## src/rtl/alu_pkg.sv

```systemverilog
// Shared definitions for the ALU and its issue/sequencing stage:
// opcode encodings, shift/legality helpers and the sequencer state type.
package alu_pkg;

  localparam int DATA_WIDTH  = 32;
  localparam int SHAMT_WIDTH = 5;

  localparam logic [3:0] OP_ADD = 4'b0000;
  localparam logic [3:0] OP_SUB = 4'b0001;
  localparam logic [3:0] OP_AND = 4'b0010;
  localparam logic [3:0] OP_OR  = 4'b0011;
  localparam logic [3:0] OP_XOR = 4'b0100;
  localparam logic [3:0] OP_NOT = 4'b0101;
  localparam logic [3:0] OP_SLA = 4'b0110;
  localparam logic [3:0] OP_SRA = 4'b0111;
  localparam logic [3:0] OP_SRL = 4'b1000;

  typedef enum logic [1:0] {
    IDLE = 2'd0,
    EXEC = 2'd1,
    DONE = 2'd2
  } state_t;

  // Shift opcodes are the ones executed as a chain of single-bit ALU steps.
  function automatic logic is_shift(input logic [3:0] op);
    return (op == OP_SLA) || (op == OP_SRA) || (op == OP_SRL);
  endfunction

  // Encodings above OP_SRL have no ALU meaning; the sequencer returns 0 for them.
  function automatic logic is_legal(input logic [3:0] op);
    return op <= OP_SRL;
  endfunction

endpackage

```

## src/rtl/alu_shift_sequencer.sv

```systemverilog
// Issue/sequencing stage in front of the ALU. Accepts one operation per
// handshake, drives the ALU from registered state, and realises multi-bit
// shifts by feeding the ALU result back as A with a 1-bit shift each cycle.
module alu_shift_sequencer
  import alu_pkg::*;
#(
  parameter int DATA_WIDTH  = alu_pkg::DATA_WIDTH,
  parameter int SHAMT_WIDTH = alu_pkg::SHAMT_WIDTH
) (
  input  logic                   clk,
  input  logic                   rst,
  input  logic                   in_valid,
  output logic                   in_ready,
  input  logic [3:0]             in_opcode,
  input  logic [DATA_WIDTH-1:0]  in_a,
  input  logic [DATA_WIDTH-1:0]  in_b,
  input  logic [SHAMT_WIDTH-1:0] in_shamt,
  output logic [3:0]             alu_opcode,
  output logic [DATA_WIDTH-1:0]  alu_a,
  output logic [DATA_WIDTH-1:0]  alu_b,
  output logic                   alu_shift_amount,
  input  logic [DATA_WIDTH-1:0]  alu_result,
  output logic                   out_valid,
  input  logic                   out_ready,
  output logic [DATA_WIDTH-1:0]  out_result,
  output logic                   busy
);

  state_t                 state_q, state_d;
  logic [3:0]             op_q;
  logic [DATA_WIDTH-1:0]  acc_q;
  logic [DATA_WIDTH-1:0]  b_q;
  logic [SHAMT_WIDTH-1:0] rem_q;

  logic accept;
  logic last_step;

  assign accept    = in_valid && in_ready;
  // Non-shifts finish after one EXEC cycle; shifts finish on the step that
  // consumes the last remaining bit (or immediately for a zero count).
  assign last_step = !is_shift(op_q) || (rem_q <= SHAMT_WIDTH'(1));

  // State register.
  always_ff @(posedge clk) begin
    // NOTE: sequential state is updated with non-blocking assignments so every
    // register samples pre-edge values regardless of statement order.
    if (rst) state_q <= IDLE;
    else     state_q <= state_d;
  end

  // Next-state logic.
  always_comb begin
    // NOTE: defaulting state_d before the case keeps every path assigned,
    // so no latch is inferred.
    state_d = state_q;
    case (state_q)
      IDLE:    if (accept)    state_d = EXEC;
      EXEC:    if (last_step) state_d = DONE;
      DONE:    if (out_ready) state_d = IDLE;
      default:                state_d = IDLE;
    endcase
  end

  // Handshake and status outputs decoded from the current state.
  always_comb begin
    in_ready         = (state_q == IDLE) && !rst;
    out_valid        = (state_q == DONE);
    busy             = (state_q != IDLE);
    alu_shift_amount = (state_q == EXEC) && is_shift(op_q) && (rem_q != '0);
  end

  // Operand capture and the iterate-through-the-ALU accumulator.
  always_ff @(posedge clk) begin
    if (rst) begin
      op_q  <= '0;
      acc_q <= '0;
      b_q   <= '0;
      rem_q <= '0;
    end else begin
      case (state_q)
        IDLE: begin
          if (accept) begin
            op_q  <= in_opcode;
            acc_q <= in_a;
            b_q   <= in_b;
            rem_q <= is_shift(in_opcode) ? in_shamt : '0;
          end
        end
        EXEC: begin
          // The ALU output for an undefined opcode is not trusted.
          acc_q <= is_legal(op_q) ? alu_result : '0;
          if (rem_q != '0) rem_q <= rem_q - SHAMT_WIDTH'(1);
        end
        default: ;
      endcase
    end
  end

  // ALU inputs come straight from registers: no combinational in_* -> alu_* path.
  assign alu_opcode = op_q;
  assign alu_a      = acc_q;
  assign alu_b      = b_q;

  // Result is presented only while valid and is held until the consumer takes it.
  assign out_result = (state_q == DONE) ? acc_q : '0;

endmodule

```

## config.mk

```make
export PLATFORM = ihp-sg13g2
export DESIGN_NAME = alu_shift_sequencer
export DESIGN_NICKNAME = d
export VERILOG_FILES = /design/src/rtl/alu_pkg.sv /design/src/rtl/alu_shift_sequencer.sv
export SDC_FILE = /design/constraint.sdc
export NUM_CORES = 1
export LEC_CHECK = 0
export BUFFER_PORTS_ARGS = -buffer_cell sg13g2_buf_2
export CAP_MARGIN = 20
export CORE_AREA = 20 20 147 150
export CTS_BUF_LIST = sg13g2_buf_2
export CTS_CLUSTER_SIZE = 8
export DETAILED_ROUTE_END_ITERATION = 7
export DIE_AREA = 0 0 167 170
export GPL_TIMING_DRIVEN = 1
export PLACE_DENSITY = 0.78
export RECOVER_POWER = 50
export SLEW_MARGIN = 25
export SYNTH_ARGS = -nofsm -noshare
export SYNTH_HDL_FRONTEND = slang
export SYNTH_SLANG_ARGS = --single-unit
```

## constraint.sdc

```tcl
create_clock -name clk -period 0.9 [get_ports clk]
set_input_delay 0.18 -clock clk [delete_from_list [all_inputs] [get_ports clk]]
set_output_delay 0.18 -clock clk [all_outputs]
set_load 0.02 [all_outputs]
```

## ihp-sg13g2_excerpts/config.mk

```make
# From ihp-sg13g2/config.mk (excerpt)
# A value set with ?= is a default, which the design's own settings replace.
export DONT_USE_CELLS += \
sg13g2_lgcp_1 \
sg13g2_sighold \
sg13g2_slgcp_1 \
sg13g2_dfrbp_2
export CORE_MARGIN ?= 17.5
export PLACE_DENSITY ?= 0.65
export MIN_ROUTING_LAYER    ?= Metal2
export MAX_ROUTING_LAYER    ?= Metal5
```

## ihp-sg13g2_excerpts/tech.lef

```lef
# From ihp-sg13g2/lef/sg13g2_tech.lef (excerpt)
LAYER Metal2
  TYPE ROUTING ;
  DIRECTION VERTICAL ;
  PITCH 0.48 ;
  WIDTH 0.20 ;
END Metal2
LAYER Metal3
  TYPE ROUTING ;
  DIRECTION HORIZONTAL ;
  PITCH 0.42 ;
  WIDTH 0.20 ;
END Metal3
LAYER Metal4
  TYPE ROUTING ;
  DIRECTION VERTICAL ;
  PITCH 0.48 ;
  WIDTH 0.20 ;
END Metal4
LAYER Metal5
  TYPE ROUTING ;
  DIRECTION HORIZONTAL ;
  PITCH 0.42 ;
  WIDTH 0.20 ;
END Metal5
# From ihp-sg13g2/lef/sg13g2_stdcell.lef (excerpt)
SITE CoreSite
  CLASS CORE ;
  SIZE 0.48 BY 3.78 ;
END CoreSite
```

## ihp-sg13g2_excerpts/setRC.tcl

```tcl
# From ihp-sg13g2/setRC.tcl (excerpt)
# Resistance in kohm and capacitance in pF, per um of wire. Final timing uses extracted values instead.
set_layer_rc -layer Metal2 -resistance 2.53519E-03 -capacitance 1.69121E-04
set_layer_rc -layer Metal3 -resistance 1.54329E-03 -capacitance 1.82832E-04
set_layer_rc -layer Metal4 -resistance 6.31424E-04 -capacitance 1.66454E-04
set_layer_rc -layer Metal5 -resistance 6.84051E-04 -capacitance 8.57431E-05
set_wire_rc -signal -resistance 2.07259E-03 -capacitance 1.73072E-04
set_wire_rc -clock -resistance 2.48603E-03 -capacitance 1.44812E-04
```

## ihp-sg13g2_excerpts/cells.lib

```liberty
/* An excerpt, not the whole library; the values are those that the flow read. It holds, for a
   selection of cell families, the type with the most instances after synthesis of run 1. Some cells
   of the worst setup path after layout of run 1 are included. Delay tables are given for some arcs
   of that path, cut to the rows and columns near its slews and loads. Everything else is left out.
   */
/* ihp-sg13g2/lib/sg13g2_stdcell_typ_1p20V_25C.lib */
library (sg13g2_stdcell_typ_1p20V_25C) {
  delay_model : table_lookup;
  capacitive_load_unit (1,pf);
  leakage_power_unit : "1pW";
  time_unit : "1ns";
  voltage_unit : "1V";
  nom_temperature : 25;
  nom_voltage : 1.2;
  operating_conditions (sg13g2_stdcell_typ_1p20V_25C) {
    process : 1;
    temperature : 25;
    voltage : 1.2;
  }
  lu_table_template (TIMING_DELAY_7x7ds1) {
    variable_1 : input_net_transition;
    variable_2 : total_output_net_capacitance;
  }
  cell (sg13g2_a21oi_1) {
    area : 9.072;
    cell_leakage_power : 114.477;
    pin (Y) {
      direction : "output";
      function : "!((A1*A2)+B1)";
      max_capacitance : 0.3;
    }
    pin (A1) {
      direction : "input";
      capacitance : 0.00301392;
    }
    pin (A2) {
      direction : "input";
      capacitance : 0.00304949;
    }
    pin (B1) {
      direction : "input";
      capacitance : 0.00287829;
    }
  }
  cell (sg13g2_and2_1) {
    area : 9.072;
    cell_leakage_power : 137.61;
    pin (X) {
      direction : "output";
      function : "(A*B)";
      max_capacitance : 0.3;
      timing () {
        related_pin : "B";
        timing_sense : positive_unate;
        timing_type : combinational;
        cell_rise (TIMING_DELAY_7x7ds1) {
          index_1 ("0.0186, 0.0966, 0.174");
          index_2 ("0.001, 0.0234");
          values ( \
            "0.0708644, 0.139707", \
            "0.101782, 0.171414", \
            "0.12286, 0.19369" \
          );
        }
      }
    }
    pin (A) {
      direction : "input";
      capacitance : 0.00254256;
    }
    pin (B) {
      direction : "input";
      capacitance : 0.00253612;
    }
  }
  cell (sg13g2_buf_8) {
    area : 23.5872;
    pin (X) {
      direction : "output";
      function : "A";
      max_capacitance : 2.4;
      timing () {
        related_pin : "A";
        timing_sense : positive_unate;
        timing_type : combinational;
        cell_rise (TIMING_DELAY_7x7ds1) {
          index_1 ("0.0186, 0.0966");
          index_2 ("0.001, 0.1872");
          values ( \
            "0.0558704, 0.128711", \
            "0.0936785, 0.167695" \
          );
        }
      }
    }
    pin (A) {
      direction : "input";
      capacitance : 0.00856578;
    }
  }
  cell (sg13g2_dfrbpq_1) {
    area : 48.9888;
    cell_leakage_power : 510.516;
    pin (Q) {
      direction : "output";
      function : "IQ";
      max_capacitance : 0.3;
    }
    pin (CLK) {
      direction : "input";
      capacitance : 0.00276968;
    }
    pin (D) {
      direction : "input";
      capacitance : 0.00141962;
    }
    pin (RESET_B) {
      direction : "input";
      capacitance : 0.00508666;
    }
    ff (IQ,IQN) {
      clear : "RESET_B'";
      clocked_on : "CLK";
      next_state : "D";
    }
  }
  cell (sg13g2_dfrbpq_2) {
    area : 50.8032;
    pin (Q) {
      direction : "output";
      function : "IQ";
      max_capacitance : 0.6;
      timing () {
        related_pin : "CLK";
        timing_sense : non_unate;
        timing_type : rising_edge;
        cell_rise (TIMING_DELAY_7x7ds1) {
          index_1 ("0.0186, 0.0966");
          index_2 ("0.001, 0.0468");
          values ( \
            "0.167479, 0.239245", \
            "0.205028, 0.276785" \
          );
        }
      }
    }
    pin (CLK) {
      direction : "input";
      capacitance : 0.00277906;
    }
    pin (D) {
      direction : "input";
      capacitance : 0.00142328;
    }
    pin (RESET_B) {
      direction : "input";
      capacitance : 0.00513072;
    }
    ff (IQ,IQN) {
      clear : "RESET_B'";
      clocked_on : "CLK";
      next_state : "D";
    }
  }
  cell (sg13g2_nand2_1) {
    area : 7.2576;
    cell_leakage_power : 81.2456;
    pin (Y) {
      direction : "output";
      function : "!(A*B)";
      max_capacitance : 0.3;
    }
    pin (A) {
      direction : "input";
      capacitance : 0.00288593;
    }
    pin (B) {
      direction : "input";
      capacitance : 0.00297812;
    }
  }
  cell (sg13g2_nor2b_2) {
    area : 12.7008;
    pin (Y) {
      direction : "output";
      function : "!(A+!B_N)";
      max_capacitance : 0.6;
      timing () {
        related_pin : "B_N";
        timing_sense : positive_unate;
        timing_type : combinational;
        cell_rise (TIMING_DELAY_7x7ds1) {
          index_1 ("0.0186, 0.0966");
          index_2 ("0.001, 0.0468");
          values ( \
            "0.0785573, 0.213982", \
            "0.116584, 0.252127" \
          );
        }
      }
    }
    pin (A) {
      direction : "input";
      capacitance : 0.00567165;
    }
    pin (B_N) {
      direction : "input";
      capacitance : 0.00268047;
    }
  }
  cell (sg13g2_o21ai_1) {
    area : 9.072;
    cell_leakage_power : 126.64;
    pin (Y) {
      direction : "output";
      function : "!((A1+A2)*B1)";
      max_capacitance : 0.3;
    }
    pin (A1) {
      direction : "input";
      capacitance : 0.00337155;
    }
    pin (A2) {
      direction : "input";
      capacitance : 0.0033406;
    }
    pin (B1) {
      direction : "input";
      capacitance : 0.00320963;
    }
  }
}
```

### After elaboration in Yosys (flattened, before gate mapping)

Index checks and enable logic that the tools add are counted.

| storage, ports and cells | value |
|---|---|
| register bits after elaboration | 75 |
| input port bits | 109 |
| logic and storage cells | 51 |
| output and inout port bits | 104 |

| cells by class | value |
|---|---|
| muxes and demuxes | 12 |
| equal/unequal tests | 12 |
| reductions and logical operators | 19 |
| add/subtract/negate cells | 1 |
| magnitude comparators | 2 |

Operator list:

| operator | count |
|---|---|
| $mux 32 | 3 |
| $pmux 32 s2 | 1 |
| $eq 4x3->1 const B | 4 |
| $mux 5 | 3 |
| $pmux 5 s2 | 1 |
| $eq 4x4->1 const B | 2 |
| $mux 2 | 3 |
| $pmux 2 s3 | 1 |
| $reduce_and 3->1 | 2 |
| $le 5x1->1 const B | 1 |
| $logic_or 1x1->1 | 5 |
| $reduce_bool 5->1 | 1 |
| $sub 5x1->5 const B | 1 |
| $le 4x4->1 const B | 1 |
| $logic_and 1x1->1 | 4 |
| $ne 2x1->1 const B | 2 |
| $ne 2x2->1 const B | 2 |
| $reduce_and 2->1 | 2 |
| $reduce_bool 2->1 | 2 |
| $eq 2x1->1 const B | 1 |
| $eq 2x2->1 const B | 1 |
| $logic_not 1->1 | 2 |
| $logic_not 2->1 | 1 |

### Longest topological paths before layout

Gate-level depths: netlist of run 1.

| logic depth | value |
|---|---|
| word-level depth | 7 |
| depth in mapped cells | 7 |
| gate-level depth less buffers | 5 |

### Worst setup path before layout of run 1

No wires, ideal clock.

| path | value |
|---|---|
| path kind | register -> register |
| from | register state_q[1] |
| to | register op_q[2] (netlist: alu_opcode[2]) |
| arrival time | 987 ps |
| cell stages (with the launch flop) | 8 |
| path buffers | 2 |
| clock period less this slack | 1115 ps |
| data required time | 773 ps |
| slack | -215 ps |
| setup time | 127 ps |
| path through | dfrbpq_1 -> or2_1 -> nor2_1 -> and2_1 -> buf_8 -> buf_8 -> nand2_1 -> o21ai_1 |

| on the way | value |
|---|---|
| longest elaborated chain between the ends | 4 |

Ends and longest elaborated chain:

| element | line | text |
|---|---|---|
| start: declaration | alu_shift_sequencer.sv:29 | `state_t state_q, state_d;` |
| start signal: assignment | alu_shift_sequencer.sv:48 | `else state_q <= state_d;` |
| $logic_not 2->1 | alu_shift_sequencer.sv:66 | `in_ready = (state_q == IDLE) && !rst;` |
| $logic_and 1x1->1 | alu_shift_sequencer.sv:66 |  |
| via in_ready | alu_shift_sequencer.sv:13 | `output logic in_ready,` |
| $logic_and 1x1->1 | alu_shift_sequencer.sv:38 | `assign accept = in_valid && in_ready;` |
| $reduce_and 2->1 (no source line) | - |  |
| end signal: assignment | alu_shift_sequencer.sv:83 | `op_q <= in_opcode;` |
| end: declaration | alu_shift_sequencer.sv:30 | `logic [3:0] op_q;` |

The timed path passes the listed nets, and every way through them passes these cells.
A chain may end at the register's enable or synchronous reset.

### Final worst setup path of run 1

| path | value |
|---|---|
| from | register state_q[1] |
| to | output out_result[18] |

| on the way | value |
|---|---|
| longest elaborated chain between the ends | 2 |

Ends and longest elaborated chain:

| element | line | text |
|---|---|---|
| $eq 2x2->1 | alu_shift_sequencer.sv:105 | `assign out_result = (state_q == DONE) ? acc_q : '0;` |
| $mux 32 | alu_shift_sequencer.sv:105 |  |
| end: declaration | alu_shift_sequencer.sv:25 | `output logic [DATA_WIDTH-1:0] out_result,` |

Every way passes these cells.

### The excerpt's cells in the synthesized netlist of run 1

Cells by type:

| library cell | count | area (µm²) |
|---|---|---|
| nand2_1 | 78 | 566.1 |
| o21ai_1 | 77 | 698.5 |
| dfrbpq_1 | 75 | 3674.2 |
| a21oi_1 | 39 | 353.8 |
| and2_1 | 34 | 308.4 |
| buf_8 | 10 | 235.9 |
| other types (18) | 98 | 934.9 |
| total | 411 | 6771.8 |

### Worst setup path after layout of run 1, arc by arc

Extracted parasitics: loads include the wires, and delays are computed at the effective capacitance, not at the whole load.

| launch | value |
|---|---|
| path kind | register -> output |
| clock arrival at the launching flip-flop | 0.3337 ns |

Arcs:

| library cell | arc | edge in and out | input wire delay (ns) | input transition (ns) | fanout | load capacitance (pF) | cell delay (ns) | arrival at the output (ns) |
|---|---|---|---|---|---|---|---|---|
| dfrbpq_2 | CLK to Q | rise to rise | 0.0000 | 0.0775 | 2 | 0.0062 | 0.2039 | 0.5376 |
| nor2b_2 | B_N to Y | rise to rise | 0.0000 | 0.0282 | 1 | 0.0114 | 0.1141 | 0.6517 |
| buf_8 | A to X | rise to rise | 0.0001 | 0.0660 | 3 | 0.0331 | 0.0915 | 0.7433 |
| buf_8 | A to X | rise to rise | 0.0003 | 0.0310 | 3 | 0.0236 | 0.0707 | 0.8143 |
| buf_8 | A to X | rise to rise | 0.0002 | 0.0253 | 8 | 0.0454 | 0.0760 | 0.8905 |
| and2_1 | B to X | rise to rise | 0.0013 | 0.0349 | 1 | 0.0082 | 0.0996 | 0.9914 |
| buf_2 | A to X | rise to rise | 0.0002 | 0.0468 | 1 | 0.0229 | 0.1031 | 1.0947 |

| at the end point | value |
|---|---|
| arrival time | 1.0950 ns |
| data required time | 0.7200 ns |
| slack | -0.3750 ns |

==> results, run 1 <==
- The power density over cell area is 656.1 mW/mm^2.
- The clock tree root buffer cell is buf_2.
- Combinational logic is responsible for 25.1% of the overall power.
- The average wire per standard cell is 28.44 um.
- The internal power of the cells is 6699 uW.
- The number of setup violations in the final report is 112.
- Dividing the detail-routed via count by the number of cells gives 5.419.
- After floorplanning, the core was divided into 33 placement rows.
- The proportion of netlist area held by the largest area contributor is 54.26%.
- Across the run, the number of max-cap violations was 0.
- The critical path goes through nor2b_2 -> buf_8 -> buf_8 -> buf_8 -> and2_1 -> buf_2.
- The share of total power dissipated in sequential elements is 58.4%.
- The count of mapped cells out of synthesis is 411.
- Together, buffers and inverters on the worst path number 4.
- The number of iterations in the first detailed-routing pass is 4.
- The clock-pin slew of the registers on the worst-case setup and hold paths is 0.08 ns.
- The finished cells cover 0.01310 sq mm.
- The longest clock path from root to sink contains 2 buffers.
- The maximum number of pins on one net before global-route repair is 17.
- In this run the tool buffered the top-level ports with 212 buffer cells.
- The number of tapcells is 0.
- The minimum period implied by the final worst setup slack is 1.275 ns.
- Ranked by total cell area, the synthesized netlist is headed by dfrbpq_1, o21ai_1, nand2_1.
- On the final layout, the worst hold slack is 0.05084 ns.
- The die outline width is 167 um.
- The worst-path cell with the longest stage delay is dfrbpq_2.
- VDD sags by at most 0.01778 V.
- The cell type with the highest occurrence count on the critical path is buf_8.
- The initial standard-cell utilization of the core is 42.85%.
- Of all cell types, the one taking the most synthesized area is dfrbpq_1.
- The maximum fanout count along the critical path is 8.
- The analysis attributes to net switching a power of 1898 uW.
- The number of clock sinks is 75.
- Summed over all failing endpoints, the final setup total negative slack is -34.63 ns.
- The flow ran to the end, but the final reports show violations.
- The number of nets still failing antenna checks after routing is 0.
- The checks that failed: max-fanout violations, negative setup slack.
- Counting the buffers created by CTS gives 17.
- For the worst setup path, the data required time is 0.72 ns.
- The total standard cell area after synthesis is 0.006773 sq mm.
- The clock tree from TritonCTS is done.
- The weighted congestion at the end of routability-driven global placement is 0.6126.
- In this run the mean area of a mapped cell was 16.48 sq um.
- The final routed wirelength across all metal layers is 24630 um.
- Among cell families on the critical path, the largest total delay comes from buffers and inverters.
- For this block, the via count after detailed routing is 4693.
- The final hold violation count is 0.
- The DRC marker count from the first detailed-route iteration is 315.
- The number of unique standard cell types used by synthesis is 24.
- The post-route total power is 8598 uW.
- The H-tree depth is 4.
- The final-report max-slew violation count is 0.
- For this design the static power due to leakage is 0.3429 uW.
- For this run the aggregate overflow at the end of global routing stands at 0.
- The number of max-fanout violations in the final report is 1.
- The net count of the finished layout is 962.
- The initial antenna violation count is 0.
- The synthesis-to-finish area growth is 93.46%.
- The share of synthesized area occupied by flip-flops and latches is 54.26%.
- The proportion of power drawn by the clock network is 16.6%.
- The slew at the pin with the worst max-slew slack is 0.2869 ns.
- The peak clock frequency supported by timing is 0.7843 GHz.
- The half-perimeter wire length after detailed placement is 16000 um.
- The fraction of power spent switching nets is 22.08%.
- STA classifies the critical path startpoint as a register.
- The number of global-route vias before repair was 4433.
- Data arrives at the worst endpoint at 1.10 ns.
- The number of storage elements in the synthesis netlist is 75.
- The setup slack of the critical path after layout is -0.3750 ns.
- The critical path is of the register to output pin type.
- The die is 170 um tall.
- After detailed placement, the total cell area comes to 0.01012 sq mm.
- The aggregate global-route resource usage is 9.888%.
- For this run, the number of Yosys warnings is 1.
- Headroom to the max-slew limit came out at 88.56%.
- The number of antenna diodes in the final layout is 0.
- After detailed routing, the number of remaining DRC violations is 0.
- The worst clock skew is 0.02166 ns.
- Setup repair after global routing could not meet its margin everywhere.
- The later pin in the worst-skew pair is clocked with a latency of 0.35 ns.
- The wire length of the first global-routing pass is 31590 um.
- The fraction of final layout cells with drive strength greater than 1 is 49.31%.
- The die covers 0.02839 sq mm.
- The worst setup path is captured at an output pin.
- The largest single stage delay on the critical path is 0.20 ns.
- The count of pins on the block boundary is 213.
- The floorplan step defined a core boundary enclosing 0.01581 sq mm.
- The path type of the worst min-delay path is input pin to register.
- Dividing the final minimum period by the clock period gives 141.7%.
## synthesized netlist by cell type
cell type  instances
buf_1             13
buf_2             10
nor3_1             4
dfrbpq_1          75
nor4_1             1
and2_1            34
or3_1              1
a21o_1             2
nor2_2             1
a21oi_1           39
a21oi_2            1
nand2_1           78
nand2b_1           3
buf_8             10
nor2_1             6
tiehi              1
or2_1              1
nor2b_1            7
o21ai_1           77
nor3_2             1
inv_1              4
a22oi_1           36
nand3_1            5
buf_4              1
## logic make-up (layout without fill, tap and decap cells)
family / after synthesis / count (layout) / share of synthesized area [%]
AO/OA/AOI/OAI: 155 / 155 / 21.90
buffers and inverters: 38 / 419 / 6.752
flip-flops: 75 / 75 / 54.26
other: 1 / 75 / 0.1072
AND/OR/NAND/NOR: 142 / 142 / 16.99
## worst reg2reg max path, stage by stage (launching register included)
cell      delay [ns]
dfrbpq_2        0.20
buf_1           0.08
buf_2           0.08
or2_1           0.13
nor2_2          0.06
buf_1           0.08
and2_2          0.18
buf_8           0.12
buf_8           0.08
nand2_2         0.05
o21ai_1         0.06
## what timing repair did
| action | CTS | global route |
|---|---|---|
| pin swaps | 47 | 7 |
| hold buffers | 22 | 14 |
| endpoints found under the setup margin | 114 | 166 |
| hold endpoints to repair | 22 | 14 |
| gates resized for setup | 119 | 122 |
| setup buffers | 22 | 20 |
## power groups by stage
stage	registers [uW]	logic [uW]	clock network [uW]
4_1_cts	4940	1800	1420
3_5_place_dp	5020	1410	0
2_1_floorplan	5150	537	0
5_1_grt	5020	2270	1580
3_3_place_gp	5010	1380	0
6_report	5020	2160	1420
## layer usage
| metal | part of all wire [%] | wire, um | vias to the layer above | GRT usage (%) |
|---|---|---|---|---|
| Metal1 | - | - | 2304 | - |
| Metal2 | 53 | 13160 | 2195 | 25.59 |
| Metal3 | 42 | 10310 | 192 | 15.16 |
| Metal4 | 4.7 | 1153 | 2 | 0.1610 |
| Metal5 | 0.049 | 12 | - | 0 |
## worst paths after layout
check,from,to,slack (ns),cells past startpoint
max,state_q[1]$_SDFFE_PP0P_,out_result[18],-0.38,6
max reg2reg,state_q[1]$_SDFFE_PP0P_,alu_b[13]$_SDFFE_PP0P_,-0.36,10
min,rst,state_q[1]$_SDFFE_PP0P_,0.05,3
min reg2reg,alu_b[29]$_SDFFE_PP0P_,alu_b[29]$_SDFFE_PP0P_,0.30,2
## placed cells by master (no fill, tap or decap), drive strengths merged, types with 7 or more instances in the layout
master / count
buf: 374
nand2: 78
o21ai: 77
tiehi: 75
dfrbpq: 75
a21oi: 40
a22oi: 36
dlygate4sd3: 36
and2: 34
inv: 9
nor2b: 7
nor2: 7
## cell type report
cell class	count	area, sq um
Multi-Input combinational cell	297	2820
Sequential cell	75	3765
Timing Repair Buffer	383	5681
Inverter	4	21.77
Clock buffer	27	244.9
Clock inverter	5	27.22
Tie cell	75	544.3
Fill cell	532	2703
## flip-flops by register name (all words and copies together), names as in the netlist
signal and count:
alu_a 32, alu_b 32, alu_opcode 4, rem_q 5, state_q 2
## per-stage QoR
stage          setup WS (ns)  util, %  instances
3_5_place_dp         -0.1123    64.02        759
6_report             -0.3750    82.90        866
3_3_place_gp        -0.07236    64.02        759
5_1_grt              -0.4929    82.90        866
4_1_cts              -0.3870    75.56        835
2_1_floorplan        -0.1054        -        485
No activity file was read; power rests on OpenSTA's default activity.
==> run 2: changes to the inputs <==
CORE_AREA = 20 20 136 139   (was 20 20 147 150)
DIE_AREA = 0 0 156 159   (was 0 0 167 170)
PLACE_DENSITY = 0.88   (was 0.78)
clock period = 1.6 ns   (was 0.9 ns; I/O delays follow)
==> run 2 against run 1 <==
  * The run ends with max-fanout violations unresolved
  * Via count fell by 16%
  * Flip-flop and latch count did not move
  * Routed wire length fell by 25%
  * Combinational power fell by 71%
  * Clock skew fell by 0.011 ns
  * Setup slack improved by 0.49 ns
  * Hold slack improved by 0.090 ns
  * Critical path depth fell by 1
  * Die area fell by 13%
  * Critical path type unchanged
  * Critical endpoint is now out_result[30]
==> results, run 2 (same netlist as run 1, synthesis figures left out) <==
- The clock-pin slew of the registers on the worst-case setup and hold paths came to 0.06 ns (-0.02 ns).
- The worst clock skew came to 0.01052 ns (-0.01114 ns).
- The number of global-route vias before repair came to 3953 (-11%).
- The count of input and output buffers is 212 (unchanged).
- The final-report max-slew violation count is 0 (unchanged).
- The maximum number of pins on one net before global-route repair is 17 (unchanged).
- The clock tree root buffer cell is buf_2.
- The half-perimeter wire length after detailed placement is 15840 um (-1.0%).
- The total negative slack is 0 ns (+34.63 ns).
- The initial antenna violation count was 0 (unchanged).
- The total via count in the routed design is 3964 (-16%).
- The aggregate global-route resource usage is 9.828% (-0.060 points).
- The synthesis-to-finish area growth is 37.42%.
- The floorplan core area is 0.01312 sq mm (-17%).
- The row count came to 30 (-9.1%).
- The number of setup violations in the final report is 0 (-100%).
- The part of the cycle the worst path needs is 92.80%.
- The number of max-fanout violations in the final report is 1 (unchanged).
- The total area of multi-input combinational cells was 0.002633 sq mm (-6.6%).
- The detail-routed via count per cell is 5.328 (-1.7%).
- The average wire per standard cell is 24.95 um (-12%).
- The number of iterations in the first detailed-routing pass is 4 (unchanged).
- The final reports fail on max-fanout violations.
- The worst supply voltage drop on vdd is 0.005661 V (-68%).
- The run finished, with violations left.
- The DRC marker count from the first detailed-route iteration is 205 (-35%).
- The pre-CTS setup slack is 0.1928 ns (+0.3051 ns).
- The final routed DRC violation total is 0 (unchanged).
- The fraction of final layout cells with drive strength greater than 1 is 22.85% (-26 points).
- The maximum fanout count along the critical path is 8 (unchanged).
- The wire length on Metal2 is 9371 um (-29%).
- The overall die area is 0.02480 sq mm (-13%).
- The endpoint arrival time on the critical path came to 1.16 ns (+0.06 ns).
- The length of routed Metal4 wiring was 520 um (-55%).
- The library cells used most frequently in the layout, excluding fill and tap cells, are buf_2, buf_1, nand2_1.
- The wire length of the first global-routing pass came to 27170 um (-14%).
- The fraction of the core area covered by cells at the end of the flow is 70.95% (-12 points).
- Static timing analysis puts the maximum clock frequency at 0.6735 GHz.
- The power density over cell area was 432.7 mW/mm^2 (-34%).
- The maximum root-to-sink buffer count was 2 (unchanged).
- The total of max-cap violations was 0 (unchanged).
- TritonCTS built the clock tree.
- The clock latency at the later pin of the worst-skew pair is 0.33 ns (-0.02 ns).
- The number of tapcells is 0 (unchanged).
- The most common library cell in the layout ignoring fill and taps is buf_2.
- The slew at the pin with the worst max-slew slack is 0.2335 ns (-0.05337 ns).
- The amount of wire on Metal3 after detailed routing is 8668 um (-16%).
- The die outline width is 156 um (-6.6%).
- The count of pins on the block boundary is 213 (unchanged).
- The startpoint class of the critical path is a register.
- The leakage power total is 0.2795 uW (-18%).
- The critical path is of the register to output pin type.
- The headroom to the max-slew limit was 90.69% (+2.1 points).
- The final routed wirelength across all metal layers is 18560 um (-25%).
- The data required time at the worst endpoint is 1.28 ns (+0.56 ns).
- The final hold violation count came to 0 (unchanged).
- The number of nets still failing antenna checks after routing is 0 (unchanged).
- The H-tree depth is 4 (unchanged).
- The die boundary height is 159 um (-6.5%).
- The initial standard-cell utilization of the core was 51.63% (+8.8 points).
- The worst setup path is captured at an output pin.
- The minimum period implied by the final worst setup slack is 1.485 ns.
- The number of CTS-inserted buffers came to 17 (unchanged).
- The sequential cell area is 0.003676 sq mm (-2.4%).
- The path type of the worst min-delay path is input pin to register.
- The layout net count is 850 (-12%).
- Setup repair after global routing left no endpoint under its margin.
- The number of filler instances in the final layout is 700 (+32%).
- The antenna diode count was 0 (unchanged).
- The weighted congestion at the end of routability-driven global placement is 0.5839 (-4.7%).
- The setup slack of the critical path after layout is 0.1152 ns (+0.4902 ns).
- The number of clock sinks is 75 (unchanged).
- The total congestion overflow after global routing is 0 (unchanged).
run 2: cell count changes in the layout (fill, tap and decap cells not counted), sizes merged:
cell / previous run / this run
buf: 374 / 288
dlygate4sd3: 36 / 0
run 2: what timing repair did:
action                     in CTS  in global routing
hold buffers                    0                  0
setup endpoints to repair      28                 27
setup buffers                   0                  3
resized for setup               5                  3
run 2: worst max-delay path, stage by stage, from the launching register on:
cell and delay, ns:
dfrbpq_2 0.22, nor2b_2 0.16, buf_1 0.13, buf_2 0.12
and2_1 0.11, buf_2 0.10
run 2: worst paths after layout:
check	depth (start not counted)	slack, ns	end	startpoint
hold reg to reg	2	0.30	alu_b[4]$_SDFFE_PP0P_	alu_b[4]$_SDFFE_PP0P_
hold / removal	3	0.14	alu_b[31]$_SDFFE_PP0P_	in_b[31]
setup / recovery	5	0.12	out_result[30]	state_q[1]$_SDFFE_PP0P_
setup reg to reg	7	0.27	alu_a[15]$_SDFFE_PP0P_	state_q[1]$_SDFFE_PP0P_
run 2: metrics by stage:
step	cell area (sq um)	total power, uW	std cells	hold slack (ns)
after detailed placement	9239	3478	719	0.2849
after global routing	9308	4177	744	0.1018
after global placement	9239	3450	719	0.2815
final	9308	4028	744	0.1409
after floorplan	7310	3186	485	0.2872
after CTS	9431	4076	741	0.1292
run 2: layout make-up:
cell class | count | area share (%)
tie | 75 | 5.848
sequential | 75 | 39.49
timing repair buffer | 271 | 24.19
multi-input combinational | 297 | 28.28
inverter | 4 | 0.2339
clock buffer | 17 | 1.657
clock inverter | 5 | 0.2924
run 2: routing by layer:
layer   vias to the layer above  track usage, %  share of wire (%)
Metal2                     1771           24.08                 50
Metal4                        0               0                2.8
Metal3                      129           16.04                 47
Metal5                        -               0                  0
Metal1                     2064               -                  -
run 2: power breakdown:
part / switching (uW) / internal (uW) / total, uW
Combinational: 386 / 237 / 623
Clock: 402 / 216 / 618
Sequential: 71.8 / 2710 / 2790
Total: 860 / 3170 / 4030
==> run 3: changes to the inputs <==
HOLD_SLACK_MARGIN = 0.15   (was unset)
==> run 3 against run 2 <==
  * The run still ends with max-fanout violations unresolved
  * Routed wire length grew 12%
  * Register-to-register slack is essentially flat
  * Sequential power is essentially flat
  * Via count grew 7.2%
  * Fmax grew 0.58%
  * Utilization grew 4.9 points
  * Die area is the same
  * Final area grew 6.9%
  * Final cell count grew 5.0%
  * Largest cell class unchanged
  * Highest routed layer unchanged
==> results, run 3 (same netlist as run 1, synthesis figures left out) <==
- The flow ran to the end, but the final reports show violations.
- The final reports fail on max-fanout violations.
- The DRC marker count from the first detailed-route iteration is 284 (+39%).
- The average wire per standard cell is 26.54 um (+6.4%).
- Setup repair after global routing left no endpoint under its margin.
- The post-route total power is 4107 uW (+2.0%).
- The number of tapcells is 0 (unchanged).
- The most common library cell in the layout ignoring fill and taps is buf_2.
- The maximum number of pins on one net before global-route repair is 17 (unchanged).
- The number of clock sinks is 75 (unchanged).
- The layout net count is 887 (+4.4%).
- The final routed wirelength across all metal layers came to 20730 um (+12%).
- The startpoint class of the critical path is a register.
- The maximum root-to-sink buffer count is 2 (unchanged).
- The tightest min-delay check is of the input pin to register type.
- The die outline width came to 156 um (unchanged).
- The aggregate global-route resource usage is 10.74% (+0.91 points).
- The initial standard-cell utilization of the core came to 51.63% (unchanged).
- The total of max-cap violations is 0 (unchanged).
- The worst register-to-register path ends at alu_a[15]$_SDFFE_PP0P_.
- The worst supply voltage drop on vdd was 0.007110 V (+26%).
- The part of the cycle the worst path needs is 92.27% (-0.53 points).
- The count of input and output buffers is 212 (unchanged).
- The peak clock frequency supported by timing is 0.6774 GHz (+0.58%).
- The number of setup violations in the final report came to 0 (unchanged).
- The element type at the critical path end is an output pin.
- The half-perimeter wire length after detailed placement is 15840 um (unchanged).
- The reg-to-reg critical path startpoint is state_q[1]$_SDFFE_PP0P_.
- The Metal3 track utilization from global routing is 16.25% (+0.21 points).
- The total congestion overflow after global routing is 0 (unchanged).
- The number of global-route vias before repair came to 4139 (+4.7%).
- In the layout the commonest cells are buf_2, buf_1, nand2_1.
- The H-tree depth was 4 (unchanged).
- The clock tree root buffer cell is buf_2.
- The data required time at the worst endpoint came to 1.28 ns (about the same).
- The Metal2 demand-to-capacity share in global routing is 27.77% (+3.7 points).
- The worst reg2reg path depth was 7 (unchanged).
- The maximum fanout count along the critical path is 8 (unchanged).
- The die boundary height is 159 um (unchanged).
- The number of cells on the worst hold path is 3 (unchanged).
- The floorplan core area is 0.01312 sq mm (unchanged).
- The critical path ends at out_result[30].
- The fraction of final layout cells with drive strength greater than 1 is 21.90% (-0.95 points).
- The final-layout worst hold slack is 0.1955 ns (+0.05459 ns).
- The critical path in this run is classified as register to output pin.
- The clock-pin slew of the registers on the worst-case setup and hold paths is 0.06 ns (about the same).
- The number of CTS-inserted buffers is 17 (unchanged).
- The critical path starts at state_q[1]$_SDFFE_PP0P_.
- The headroom to the max-slew limit is 90.83% (+0.14 points).
- The final routed DRC violation total is 0 (unchanged).
- The synthesis-to-finish area growth is 46.85%.
- The fraction of the core area covered by cells at the end of the flow is 75.82% (+4.9 points).
- The overall die area is 0.02480 sq mm (unchanged).
- The worst clock skew was 0.008419 ns (-0.002101 ns).
- The final hold violation count was 0 (unchanged).
- The count of pins on the block boundary is 213 (unchanged).
- The number of filler instances in the final layout is 622 (-11%).
- The global routing stage identified its most utilized layer as Metal2.
- The cell area after layout came to 0.009947 sq mm (+6.9%).
- The total via count in the routed design is 4251 (+7.2%).
- The weighted congestion at the end of routability-driven global placement is 0.5839 (unchanged).
- The clock latency at the later pin of the worst-skew pair is 0.32 ns (about the same).
- The row count is 30 (unchanged).
- The final-report max-slew violation count was 0 (unchanged).
- The initial antenna violation count is 0 (unchanged).
- TritonCTS built the clock tree.
- The minimum period implied by the final worst setup slack is 1.476 ns (-0.008536 ns).
- The instance area at placement is 0.009239 sq mm (unchanged).
- The leakage power total is 0.2620 uW (-6.3%).
- The worst-case register-to-register setup slack was 0.26 ns (about the same).
- The slew at the pin with the worst max-slew slack is 0.2299 ns (-0.003623 ns).
- The power density over cell area is 412.9 mW/mm^2 (-4.6%).
- The number of nets still failing antenna checks after routing is 0 (unchanged).
- The total negative slack is 0 ns (unchanged).
- The antenna diode count came to 0 (unchanged).
- The global routing Metal4 resource utilization came to 0.1627% (+0.16 points).
- The number of max-fanout violations in the final report is 1 (unchanged).
- The wire length of the first global-routing pass is 29760 um (+9.5%).
- The number of iterations in the first detailed-routing pass is 4 (unchanged).
- The detail-routed via count per cell is 5.443 (+2.2%).
- The endpoint arrival time on the critical path came to 1.16 ns (about the same).
## run 3: cell count changes in the layout (fill, tap and decap cells not counted), sizes merged
| cell | delta |
|---|---|
| dlygate4sd3 | +37 |
## run 3: cell type report
type                            instances  area, sq um  share of cell area (%)
Clock buffer                           17        154.2                   1.551
Tie cell                               75        544.3                   5.472
Sequential cell                        75         3676                   36.96
Clock inverter                          5        27.22                  0.2736
Inverter                                4        21.77                  0.2189
Timing Repair Buffer                  308         2885                   29.00
Multi-Input combinational cell        297         2638                   26.52
## run 3: power breakdown
part	total [uW]	internal [uW]	switching [uW]
Sequential	2790	2710	74.2
Clock	618	216	402
Combinational	700	290	410
## run 3: stage by stage
step / setup WS [ns] / std cells
after floorplan: 0.4391 / 485
after global placement: 0.2264 / 719
after detailed placement: 0.1928 / 719
after CTS: 0.03395 / 775
after global routing: 0.03555 / 781
final: 0.1237 / 781
## run 3: how the worst min path moves through the flow
stage / startpoint / end / slack, ns
6_report: in_b[18] / alu_b[18]$_SDFFE_PP0P_ / 0.20
5_1_grt: in_b[18] / alu_b[18]$_SDFFE_PP0P_ / 0.16
4_1_cts: in_b[0] / alu_b[0]$_SDFFE_PP0P_ / 0.15
3_5_place_dp: alu_b[2]$_SDFFE_PP0P_ / alu_b[2]$_SDFFE_PP0P_ / 0.28
3_3_place_gp: alu_b[6]$_SDFFE_PP0P_ / alu_b[6]$_SDFFE_PP0P_ / 0.28
2_1_floorplan: rem_q[4]$_SDFFE_PP0P_ / rem_q[4]$_SDFFE_PP0P_ / 0.29
## run 3: layer usage
layer   share of wire (%)  vias up  routed length, um
Metal5                  0        -                  0
Metal4                4.6        0                961
Metal3                 44      162               9037
Metal2                 52     1951              10730
Metal1                  -     2138                  -
## run 3: critical path: stages, from the launching register on
cell and delay, ns:
dfrbpq_2 0.22, nor2b_2 0.16, buf_1 0.12, buf_2 0.12, and2_1 0.11, buf_2 0.10
## run 3: what timing repair did
action,in CTS,in global routing
setup buffers,0,3
gates resized for setup,5,3
hold buffers,34,3
endpoints found under the setup margin,28,27
endpoints found under the hold margin,35,3
